**src/rtl/ksz_bus_pkg.sv**
```systemverilog
// -----------------------------------------------------------------------------
// ksz_bus_pkg
// Shared definitions for the KSZ8851-16MLL host bus engine and the
// transmission / reception / init sequencers that drive it.
//   bus_state_e : phase encodings exported on ksz_bus_io.state; the
//                 sequencers decode these values directly.
//   REG_*       : register byte offsets used by the sequencers.
//   be_encode   : byte-enable nibble for an access.
//   cmd_word    : 16-bit command (address) word placed on SD in Addr0.
// -----------------------------------------------------------------------------
package ksz_bus_pkg;

   typedef enum logic [3:0] {
      ST_ADDR0  = 4'd0,
      ST_ADDR1  = 4'd1,
      ST_ADDR2  = 4'd2,
      ST_READ0  = 4'd3,
      ST_READ1  = 4'd4,
      ST_READ2  = 4'd5,
      ST_WRITE0 = 4'd6,
      ST_WRITE1 = 4'd7,
      ST_WRITE2 = 4'd8,
      ST_WAIT   = 4'd9
   } bus_state_e;

   localparam logic [7:0] REG_TXMIR = 8'h78;  // TXQ memory information
   localparam logic [7:0] REG_TXQCR = 8'h80;  // TXQ command
   localparam logic [7:0] REG_RXQCR = 8'h82;  // RXQ command
   localparam logic [7:0] REG_IER   = 8'h90;  // interrupt enable

   // Only the two low offset bits select byte lanes.
   // Word access: lanes 1:0 or 3:2. Byte access: one lane.
   function automatic logic [3:0] be_encode(input logic [1:0] offset,
                                             input logic       length);
      logic [3:0] be;
      if (length) begin
         be = offset[1] ? 4'b1100 : 4'b0011;
      end else begin
         be = 4'b0001 << offset;
      end
      return be;
   endfunction

   // {BE[3:0], 4'b0, dword-aligned address}
   function automatic logic [15:0] cmd_word(input logic [7:0] offset,
                                            input logic       length);
      return {be_encode(offset[1:0], length), 4'b0000, offset[7:2], 2'b00};
   endfunction

endpackage

```
**src/rtl/ksz_bus_io.sv**
```systemverilog
// -----------------------------------------------------------------------------
// ksz_bus_io
// Bus engine for the KSZ8851-16MLL 16-bit asynchronous host interface.
// Executes one register access (address phase + read or write data phase)
// or one data-only write per request, and exports its phase on `state` so
// that upstream sequencers can step themselves on it.
//
// Ports
//   sysclk, reset          : clock, synchronous active-high reset
//   offset, length, WR     : register byte address, 1=16-bit/0=8-bit, 1=write
//   writeData              : write word, captured on entry to Write0
//   NewCommand             : start / continue a register access
//   Dummy_Write            : data-only write (QMU DMA burst), no address phase
//   readData               : last word read, held until the next read
//   state                  : current phase (ksz_bus_pkg::bus_state_e)
//   eth_csn/rdn/wrn/cmd    : chip control pins (csn/rdn/wrn active low)
//   eth_sd_out, eth_sd_oe  : SD drive value and enable for the pad tristate
//   eth_sd_in              : SD pad input
//
// Every pin output is a flop computed from the *next* phase, so pin values
// always line up with the cycles in which `state` shows that phase.
// -----------------------------------------------------------------------------
module ksz_bus_io
   import ksz_bus_pkg::*;
#(
   parameter int STROBE_EXT = 0
) (
   input  logic        sysclk,
   input  logic        reset,
   input  logic [7:0]  offset,
   input  logic        length,
   input  logic        WR,
   input  logic [15:0] writeData,
   input  logic        NewCommand,
   input  logic        Dummy_Write,
   output logic [15:0] readData,
   output logic [3:0]  state,
   output logic        eth_csn,
   output logic        eth_rdn,
   output logic        eth_wrn,
   output logic        eth_cmd,
   output logic [15:0] eth_sd_out,
   output logic        eth_sd_oe,
   input  logic [15:0] eth_sd_in
);

   localparam int EXT_W = (STROBE_EXT > 0) ? $clog2(STROBE_EXT + 1) : 1;
   localparam logic [EXT_W-1:0] EXT_MAX = EXT_W'(STROBE_EXT);

   bus_state_e       state_q, state_d;
   logic [EXT_W-1:0] ext_q, ext_d;
   logic [15:0]      read_data_q, read_data_d;
   logic [15:0]      sd_out_q, sd_out_d;
   logic             csn_q, csn_d;
   logic             rdn_q, rdn_d;
   logic             wrn_q, wrn_d;
   logic             cmd_q, cmd_d;
   logic             sd_oe_q, sd_oe_d;

   logic             ext_done;
   logic             in_ext_d;

   assign ext_done = (ext_q == EXT_MAX);

   always_comb begin
      state_d     = state_q;
      ext_d       = '0;
      read_data_d = read_data_q;
      sd_out_d    = sd_out_q;

      case (state_q)
         // X0 phases: first cycle strobe high, then STROBE_EXT cycles with
         // the strobe low (counter nonzero) before the X1 cycle.
         ST_ADDR0: begin
            if (ext_done) state_d = ST_ADDR1;
            else          ext_d   = ext_q + 1'b1;
         end
         ST_ADDR1: state_d = ST_ADDR2;
         ST_ADDR2: begin
            if (WR) begin
               state_d  = ST_WRITE0;
               sd_out_d = writeData;
            end else begin
               state_d  = ST_READ0;
            end
         end
         ST_READ0: begin
            if (ext_done) state_d = ST_READ1;
            else          ext_d   = ext_q + 1'b1;
         end
         ST_READ1: begin
            state_d     = ST_READ2;
            read_data_d = eth_sd_in;   // last cycle with rdn low
         end
         ST_WRITE0: begin
            if (ext_done) state_d = ST_WRITE1;
            else          ext_d   = ext_q + 1'b1;
         end
         ST_WRITE1: state_d = ST_WRITE2;
         // Decision points: Wait and the data X2 phases share one rule,
         // which lets bursts and back-to-back accesses skip Wait.
         ST_READ2, ST_WRITE2, ST_WAIT: begin
            if (Dummy_Write) begin
               state_d  = ST_WRITE0;
               sd_out_d = writeData;
            end else if (NewCommand) begin
               state_d  = ST_ADDR0;
               sd_out_d = cmd_word(offset, length);
            end else begin
               state_d  = ST_WAIT;
            end
         end
         default: state_d = ST_WAIT;
      endcase

      // Pin values for the phase being entered.
      in_ext_d = (ext_d != '0);
      csn_d    = (state_d == ST_WAIT);
      cmd_d    = (state_d inside {ST_ADDR0, ST_ADDR1, ST_ADDR2});
      sd_oe_d  = !(state_d inside {ST_WAIT, ST_READ0, ST_READ1, ST_READ2});
      rdn_d    = !((state_d == ST_READ1) ||
                   ((state_d == ST_READ0) && in_ext_d));
      wrn_d    = !((state_d == ST_ADDR1) || (state_d == ST_WRITE1) ||
                   (((state_d == ST_ADDR0) || (state_d == ST_WRITE0)) && in_ext_d));
      if (!sd_oe_d) begin
         sd_out_d = '0;
      end
   end

   always_ff @(posedge sysclk) begin
      if (reset) begin
         state_q     <= ST_WAIT;
         ext_q       <= '0;
         read_data_q <= '0;
         sd_out_q    <= '0;
         csn_q       <= 1'b1;
         rdn_q       <= 1'b1;
         wrn_q       <= 1'b1;
         cmd_q       <= 1'b0;
         sd_oe_q     <= 1'b0;
      end else begin
         state_q     <= state_d;
         ext_q       <= ext_d;
         read_data_q <= read_data_d;
         sd_out_q    <= sd_out_d;
         csn_q       <= csn_d;
         rdn_q       <= rdn_d;
         wrn_q       <= wrn_d;
         cmd_q       <= cmd_d;
         sd_oe_q     <= sd_oe_d;
      end
   end

   assign readData   = read_data_q;
   assign state      = state_q;
   assign eth_csn    = csn_q;
   assign eth_rdn    = rdn_q;
   assign eth_wrn    = wrn_q;
   assign eth_cmd    = cmd_q;
   assign eth_sd_out = sd_out_q;
   assign eth_sd_oe  = sd_oe_q;

endmodule

```
**config.mk**
```make
export PLATFORM = asap7
export DESIGN_NAME = ksz_bus_io
export DESIGN_NICKNAME = d
export VERILOG_FILES = /design/src/rtl/ksz_bus_pkg.sv /design/src/rtl/ksz_bus_io.sv
export SDC_FILE = /design/constraint.sdc
export NUM_CORES = 1
export LEC_CHECK = 0
export BUFFER_PORTS_ARGS = -buffer_cell BUFx2_ASAP7_75t_R
export CORE_MARGIN = 2.5
export CORE_UTILIZATION = 36
export CORNER = WC
export CTS_CLUSTER_SIZE = 40
export DETAILED_ROUTE_END_ITERATION = 8
export PLACE_DENSITY_LB_ADDON = 0.05
export RECOVER_POWER = 25
export SLEW_MARGIN = 20
export SYNTH_ARGS = -nofsm -noshare
export SYNTH_HDL_FRONTEND = slang
export SYNTH_SLANG_ARGS = --single-unit
```
**constraint.sdc**
```tcl
# times in ps, capacitances in fF
create_clock -name sysclk -period 695 [get_ports sysclk]
set_clock_uncertainty 10 [all_clocks]
set_input_delay 69.5 -clock sysclk [delete_from_list [all_inputs] [get_ports sysclk]]
set_output_delay 69.5 -clock sysclk [all_outputs]
set_load 2 [all_outputs]
```
# Yosys cells after proc, flatten, opt, wreduce, memory -nomap -nowiden
# Cells that the tools add are included.
# Widths: inputs -> output; s select.
# word_totals
word_cells	63
latch_bits	0
n_memories	0
reg_bits	42
ramBits	0
romBits	0
# classes
n_mul	0
n_mux	15
reduce_logical	18
eq_ne	19
n_lt_le_gt_ge	0
div	0
bitwise_logic	0
n_addsub	1
shift	1
# ops
op	count
$mux 16	3
$eq 4x3->1 const B	8
$pmux 16 s2	1
$pmux 4 s8	1
$mux 4	7
$eq 4x2->1 const B	4
$eq 4x4->1 const B	3
$eq 4x1->1 const B	2
$logic_not 4->1	2
$reduce_or 3->1	2
$logic_or 1x1->1	4
$reduce_bool 4->1	1
$shl 1x2->4 const A	1
$logic_not 1->1	3
$mux 3	1
$ne 3x3->1 const B	1
$reduce_and 3->1	1
$reduce_bool 3->1	1
$logic_and 1x1->1	2
$mux 1	2
$ne 2x2->1 const B	1
$reduce_bool 2->1	1
$reduce_or 2->1	1
$add 1x1->1 const B	1

# Depth between registers and ports, before layout
# Gate-level depths: netlist of the first run.
# depth
ltp_word	8
ltp_mapped	10

# Worst setup path after synthesis of the first run
# OpenSTA, ideal clock, no wires.
# synth_path
path_type	register to register
start	register state_q[3], in the netlist state[3]
end	register sd_out_q[12], in the netlist eth_sd_out[12]
period_less_slack_ps	428.4
arrival_ps	391.5
path_slack_ps	266.6
stages_incl_launch_ff	9
cell_sequence	DFFHQNx1 > BUFx12f > INVx8 > OR4x1 > AOI21x1 > BUFx2 > OR3x1 > OA211x2 > BUFx6f
# synth_between
elab_chain_len	6
elab_cells_between_ends	26
# synth_rtl
item	line_no	source
start: declaration	ksz_bus_io.sv:50	bus_state_e state_q, state_d;
start signal: assignment	ksz_bus_io.sv:142	state_q <= state_d;
$eq 4x3->1 or $eq 4x4->1 (tied branches)	ksz_bus_io.sv:71	case (state_q)
$reduce_or 3->1	ksz_bus_io.sv:71	
$pmux 4 s8	ksz_bus_io.sv:71	
$eq 4x4->1, or another cell as far along	ksz_bus_io.sv:120	sd_oe_d = !(state_d inside {ST_WAIT, ST_READ0, ST_READ1, ST_READ2});
$reduce_bool 4->1	ksz_bus_io.sv:120	
$reduce_or 2->1 (no source line)	n/a	
end signal: assignment	ksz_bus_io.sv:145	sd_out_q <= sd_out_d;
end: declaration	ksz_bus_io.sv:53	logic [15:0] sd_out_q, sd_out_d;
# Several ways; a longest one is shown, not always the timed one.
# A chain may end at the register's enable or synchronous reset.

# Final worst setup path of the first run
# layout_path
start	register state_q[1], in the netlist state[1]
end	register sd_out_q[2], in the netlist eth_sd_out[2]
# The elaborated chain is that of the path after synthesis.

==> impl_results.md, run 1 <==
* Outcome: finished clean
* WP data arrival at between 600 and 700 ps
* Delay-heaviest family, CP: flip-flops
* Primary FF master, synth: DFFHQNx1
* Layout area overhead at 16.2%
* Slew Limit Fails at 0
* Routed vias/inst at 6.14
* Port Buffer Count at 86
* Final Cell Area at ~38 sq um
* First-pass GRT wire length at 1210 microns
* Clk Latency, worst-skew pair at between 70 and 80 ps
* DR iter-0 viols at 49
* Slowest cell on crit path: DFFHQNx1
* Placed cell area at 37.3 sq um
* Final WL at 801 microns
* Synth top area share at 36.6%
* Rows at 34
* GP Congestion at 0.516
* Yosys cell types at 29
* Tcrit/Tclk final at around four fifths
* CP Launch Type: flop
* Fillcell total at 513
* Synth warn at 1
* # diodes at 0
* Core area at 86.8 sq um
* Yosys reg bits at 41
* H-Tree Depth at 2
* Clock sinks at 41
* Vias in the first global route at around 2400
* Max cap viols at 0
* CP Class: reg -> reg
* P_int at approximately 0.11 mW
* Final worst slack at 133 ps
* Slew @ Worst Pin at 213 ps
* Most frequent cell after synthesis: INVx1
* Worst min-delay path class: in -> reg
* Crit path required time at 760 ps
* Clk pwr share at 16.9%
* Hold EP: eth_sd_out[0]
* Share of synthesized registers carrying an async set or reset at 0%
* GR Util M4 at 3.09%
* Final setup viols at 0
* Leakage at 485 nW
* Root buf cell: BUFx2
* Die ar. at 211 sq um
* R2R cell count at 5
* Crit path buffers/inverters at 1
* Worst-path cell chain: INVx3 > OR4x1 > AOI21x1 > NOR2x1 > OA211x2
* DRC violations left at 0
* Busiest grt layer: M2
* RR Endpoint: eth_sd_out[2]
* HPWL after detailed placement at 650 microns
* Mapped Area at approximately 33 sq um
* Setup TNS at 0 ps
* Combinational share of power at between 30 and 40%
* RSZ-0062 raised after global routing: false
* Final worst path period need at 562 ps
* DRT Pass-1 Iters at 4
* Clk slew on worst S/H paths at 60 ps
* Placement Setup Slack at roughly 140 ps
* Antenna Nets Post-Route at 0
* CTS tree: done
* Final core area utilization at 43.8%
* Top Ports at 87
* Syn Nets at 318
* Grt M2 use at 8.31%
* Die height at 14.5 microns
* Share of layout cells above drive strength 1 at 49.2%
* Share of power burned in registers at 45.1%
* Vias after detailed routing at 2437
* Total power at 0.159 mW
* WL per Instance at 2.02 microns
* Post-Syn Instances at 272
* CTS Buf Count at 5
* Max FO, Critical Path at 17
* Register area at 12.0 sq um
* Worst VDD drop at 1.23 mV
* F_max at 1780 MHz
* Hold Violations, Final at 0
* All-Layer GR Usage at 4.49%
* Switch share at 33.1%
* Most frequent cells after synthesis: INVx1 (50), DFFHQNx1 (41), OA211x2 (37), BUFx2 (26), NAND2x1 (20)
* Sw power at roughly 0.052 mW
* Post-synthesis sequential area ratio at 36.6%
* Post-CTS Setup Bufs at 0
* Largest net degree at the start of global routing at 21
* Synth area leaders: DFFHQNx1 (37%), OA211x2 (13%), INVx1 (6.7%)
* Die width at 14.5 microns
* Area of the multi-input gates at 14.2 sq um
* # nets final at ~370
* Maximum clock insertion buffer count at 2
* Area leader, netlist: DFFHQNx1
* Max_slew headroom at 33.3%
* GR Util M3 at 8.03%
* Crit-path max cell delay at around 180 ps
* Hold path startpoint: writeData[0]
* Worst Setup End Kind: flop
* Global route overflow at 0
* Reg2reg setup slack at approximately 130 ps
* Worst R2R Start: state[1]
* PD cells at 4170 mW/mm^2
* Hold path depth at 4
* Initial Util at 37.7%
* Mapped Avg Cell Area at 0.120 sq um
==> cell usage in the layout, fill, tap and decap left out, drive strengths merged, types with 2 or more instances in the layout <==
| master | synthesis | final |
|---|---|---|
| DFFHQN | 41 | 41 |
| AND3 | 4 | 4 |
| BUF | 40 | 96 |
| NAND2 | 20 | 20 |
| AOI21 | 3 | 3 |
| OR4 | 3 | 3 |
| OA211 | 37 | 37 |
| OR3 | 14 | 14 |
| OA33 | 6 | 6 |
| OAI21 | 3 | 3 |
| AO21 | 11 | 11 |
| OA21 | 8 | 8 |
| NOR2 | 12 | 12 |
| AND4 | 2 | 2 |
| AND2 | 5 | 5 |
| INV | 56 | 57 |
==> worst reg2reg max path: stages (launching register included) <==
cell	delay, ps
DFFHQNx1	178
INVx3	43
OR4x1	71
AOI21x1	88
NOR2x1	99
OA211x2	68
==> metrics by stage <==
step	instances	hold WS [ps]
after floorplan	272	50.8
after global placement	388	83.2
after detailed placement	388	81.9
after CTS	397	14.4
after global routing	397	7.27
final	397	16.4
==> cell families after synthesis <==
family          after synthesis  synth area share [%]
xor+xnor                      1                 0.490
flops                        41                  36.6
buf+inv                      96                  20.1
simple gates                 62                  17.2
compound gates               72                  25.7
==> layout make-up <==
class | count | share of cell area, %
well taps | 68 | 5.22
multi-input cells | 135 | 37.3
clock inverters | 1 | 0.192
clock buffers | 7 | 1.46
inverters | 56 | 7.21
repair buffers | 89 | 17.2
flip-flops and latches | 41 | 31.5
==> repair_timing <==
item,CTS,global route
hold endpoints to repair,1,0
hold buffers,1,0
resized for setup,0,0
setup endpoints to repair,0,0
==> how the worst max path moves through the flow <==
| stage | from | endpoint | slack, ps | cells after the start |
|---|---|---|---|---|
| finish | state[1] | eth_sd_out[2] | 133 | 5 |
| global route | state[1] | eth_sd_out[2] | 106 | 5 |
| CTS | state[1] | eth_sd_out[2] | 130 | 5 |
| global placement | state[1] | eth_sd_out[5] | 149 | 5 |
| floorplan | state[3] | eth_sd_out[12] | 267 | 8 |
| detailed placement | state[1] | eth_sd_out[5] | 143 | 5 |
==> flip-flops by register name, summed over array words and instances (netlist names) <==
name,cells
eth_cmd,1
eth_csn,1
eth_rdn,1
eth_sd_oe,1
eth_sd_out,16
eth_wrn,1
readData,16
state,4
==> power groups by stage <==
| stage | Sequential [mW] | Combinational (mW) | Clock [mW] |
|---|---|---|---|
| after global routing | 0.0721 | 0.0642 | 0.0291 |
| after detailed placement | 0.0741 | 0.0610 | 0 |
| final | 0.0715 | 0.0602 | 0.0269 |
| after global placement | 0.0741 | 0.0609 | 0 |
| after CTS | 0.0716 | 0.0612 | 0.0277 |
| after floorplan | 0.0710 | 0.0577 | 0 |
==> layer usage <==
layer | vias to the layer above | routed length, microns
M1 | 995 | -
M2 | 1248 | 282
M3 | 129 | 344
M4 | 65 | 94
M5 | 0 | 79
M6 | 0 | 0
M7 | - | 0
Power figures use the tool's default switching activity.
==> run 2: changes to the inputs <==
- ABC_AREA: unset -> 1
- clock period: 695 -> 530 ps (I/O delays scaled with it)
==> run 2 against run 1 <==
Utilization grew 1.5 points; power up 120%; clock-buffer cell count is 2 lower; critical path type unchanged; register-to-register slack worse by 100 ps; final area is 8.4% higher; largest cell class unchanged; global-route usage hardly changed; critical endpoint is now eth_sd_out[15]; wire length shrank 0.12%; synthesized cell count is 4.0% higher.
==> impl_results.md, run 2 <==
* Outcome: finished clean (unchanged)
* DRC violations left at 0 (unchanged)
* CP Launch Type: flop (unchanged)
* F_max at 2010 MHz (was 1780 MHz)
* Global route overflow at 0 (unchanged)
* CTS tree: done (unchanged)
* Clk Latency, worst-skew pair at 83 ps (was 80 ps)
* Final setup viols at 0 (unchanged)
* Core area at 90.8 sq um (was 86.8 sq um)
* Tcrit/Tclk final at 93.7% (was 80.8%)
* All-Layer GR Usage at 4.51% (was 4.49%)
* Syn Nets at 329 (was 318)
* P_int at 0.187 mW (was 0.106 mW)
* Yosys cell types at 23 (was 29)
* CP Class: reg -> reg (unchanged)
* First-pass GRT wire length at 1220 microns (was 1210 microns)
* Synth area leaders: DFFHQNx1 (35%), AOI21x1 (8.3%), OAI21x1 (7.6%) (was DFFHQNx1 (37%), OA211x2 (13%), INVx1 (6.7%))
* Routed vias/inst at 5.61 (was 6.14)
* Placed cell count at 420 (was 388)
* Mapped Avg Cell Area at 0.119 sq um (was 0.120 sq um)
* Slew Limit Fails at 0 (unchanged)
* WP data arrival at 567 ps (was 626 ps)
* CTS resizes at 0 (unchanged)
* Share of layout cells above drive strength 1 at 40.2% (was 49.2%)
* Clk slew on worst S/H paths at 65 ps (was 60 ps)
* Final WL at 800 microns (was 801 microns)
* Most frequent cell after synthesis: INVx1 (unchanged)
* DRT Pass-1 Iters at 2 (was 4)
* Busiest grt layer: M2 (unchanged)
* Synth warn at 1 (unchanged)
* Crit path buffers/inverters at 2 (was 1)
* Die ar. at 215 sq um (was 211 sq um)
* GP Congestion at 0.515 (was 0.516)
* Rows at 35 (was 34)
* Most frequent cells in the layout: BUFx2 (102), INVx1 (57), DFFHQNx1 (41) (was BUFx2 (94), INVx1 (51), DFFHQNx1 (41))
* Sw power at 0.168 mW (was 0.0524 mW)
* Die height at 14.7 microns (was 14.5 microns)
* Delay-heaviest family, CP: simple AND/OR/NAND/NOR gates (was flip-flops)
* Die width at 14.7 microns (was 14.5 microns)
* Max_slew headroom at 54.3% (was 33.3%)
* Area leader, netlist: DFFHQNx1 (unchanged)
* Worst VDD drop at 2.51 mV (was 1.23 mV)
* Post-Syn Instances at 283 (was 272)
* H-Tree Depth at 2 (unchanged)
* Crit-path max cell delay at 122 ps (was 178 ps)
* HPWL after detailed placement at 647 microns (was 650 microns)
* Combinational share of power at 58.3% (was 38.0%)
* Grt M2 use at 9.19% (was 8.31%)
* Slew @ Worst Pin at 146 ps (was 213 ps)
* Worst-path cell chain: AND2x2 > NOR2x2 > NAND2x1 > INVx1 > NAND2x1 > BUFx2 > OAI21x1 > AOI21x1 > NOR2x2 (was INVx3 > OR4x1 > AOI21x1 > NOR2x1 > OA211x2)
* PD cells at 8630 mW/mm^2 (was 4170 mW/mm^2)
* Share of synthesized registers carrying an async set or reset at 0% (unchanged)
* Placement Setup Slack at 30.3 ps (was 143 ps)
* Synth top area share at 35.5% (was 36.6%)
* Clk pwr share at 10.2% (was 16.9%)
* Yosys reg bits at 41 (unchanged)
* GR Util M4 at 3.64% (was 3.09%)
* DR iter-0 viols at 25 (was 49)
* Worst Setup End Kind: flop (unchanged)
* Slowest cell on crit path: DFFHQNx1 (unchanged)
* Vias after detailed routing at 2418 (was 2437)
* Switch share at 47.3% (was 33.1%)
* Final worst path period need at 497 ps (was 562 ps)
* # nets final at 406 (was 374)
* Post-Layout Cell Count at 431 (was 397)
* Port Buffer Count at 86 (unchanged)
* CTS Buf Count at 5 (unchanged)
* GR Util M3 at 7.41% (was 8.03%)
* WL per Instance at 1.86 microns (was 2.02 microns)
* Setup TNS at 0 ps (unchanged)
* Post-synthesis sequential area ratio at 35.5% (was 36.6%)
* Max FO, Critical Path at 10 (was 17)
* Final worst slack at 33.3 ps (was 133 ps)
* Initial Util at 37.1% (was 37.7%)
* Root buf cell: BUFx2 (unchanged)
* Most frequent cells after synthesis: INVx1 (57), DFFHQNx1 (41), BUFx2 (25), NOR2x1 (25), AOI21x1 (24) (was INVx1 (50), DFFHQNx1 (41), OA211x2 (37), BUFx2 (26), NAND2x1 (20))
* RSZ-0062 raised after global routing: false (unchanged)
* Top Ports at 87 (unchanged)
* Reg2reg setup slack at 33 ps (was 133 ps)
* Crit path required time at 601 ps (was 760 ps)
* Clock sinks at 41 (unchanged)
* Vias in the first global route at 2322 (was 2382)
* Most common cell after layout, fill and taps aside: BUFx2 (unchanged)
* Layout area overhead at 22.3% (was 16.2%)
* Max cap viols at 0 (unchanged)
* Antenna Nets Post-Route at 0 (unchanged)
* Leakage at 491 nW (was 485 nW)
* # diodes at 0 (unchanged)
* Maximum clock insertion buffer count at 2 (unchanged)
* Primary FF master, synth: DFFHQNx1 (unchanged)
* Largest net degree at the start of global routing at 18 (was 21)
* Hold Violations, Final at 0 (unchanged)
* Worst min-delay path class: in -> reg (unchanged)
* Mapped Area at 33.7 sq um (was 32.7 sq um)
* Share of power burned in registers at 31.5% (was 45.1%)
run 2: what timing repair did:
action | in CTS | in global routing
endpoints found under the setup margin | 0 | 2
endpoints found under the hold margin | 2 | 1
setup buffers | 0 | 1
hold buffers | 1 | 1
run 2: logic make-up (layout without fill, tap and decap cells):
family                 after synthesis  count (layout)  share of synthesized area [%]
AO/OA/AOI/OAI                       69              69                           23.3
buffers and inverters               89             167                           15.4
flip-flops                          41              41                           35.5
AND/OR/NAND/NOR                     84              84                           25.8
run 2: cell type report:
type	count	area, sq um
fill	543	49.6
multi-input combinational	153	16.5
sequential	41	12.0
timing repair buffer	99	7.33
inverter	60	2.70
tap	70	2.04
clock buffer	5	0.365
clock inverter	3	0.262
run 2: power by group through the flow:
| stage | clock network (mW) | logic (mW) | registers, mW |
|---|---|---|---|
| CTS | 0.0374 | 0.207 | 0.112 |
| global placement | 0 | 0.206 | 0.115 |
| detailed placement | 0 | 0.206 | 0.115 |
| finish | 0.0363 | 0.207 | 0.112 |
| floorplan | 0 | 0.175 | 0.115 |
| global route | 0.0390 | 0.221 | 0.113 |
run 2: worst min-delay path, delay by kind of cell:
| family | cells | cell delay (ps) |
|---|---|---|
| buffers and inverters | 1 | 23 |
| AND/OR/NAND/NOR | 3 | 53 |
run 2: worst paths after layout:
| kind | cells past startpoint | start | endpoint |
|---|---|---|---|
| setup / recovery | 9 | state[3] | eth_sd_out[15] |
| hold / removal | 4 | writeData[0] | eth_sd_out[0] |
| setup reg to reg | 9 | state[3] | eth_sd_out[15] |
| hold reg to reg | 3 | eth_sd_out[6] | eth_sd_out[6] |
run 2: stage by stage:
stage	utilization (%)	hold WS, ps	total power, mW	instance area (sq um)
5_1_grt	45.4	0.807	0.373	41.2
4_1_cts	45.1	0.565	0.356	41.0
2_1_floorplan	-	38.3	0.290	33.7
3_5_place_dp	44.3	90.4	0.322	40.3
6_report	45.4	4.01	0.355	41.2
3_3_place_gp	44.3	91.0	0.322	40.3
run 2: per-layer routing:
layer	routed length (microns)	up-vias
M4	115	43
M5	57	0
M7	0	-
M2	310	1219
M3	316	125
M6	0	0
M1	-	1031
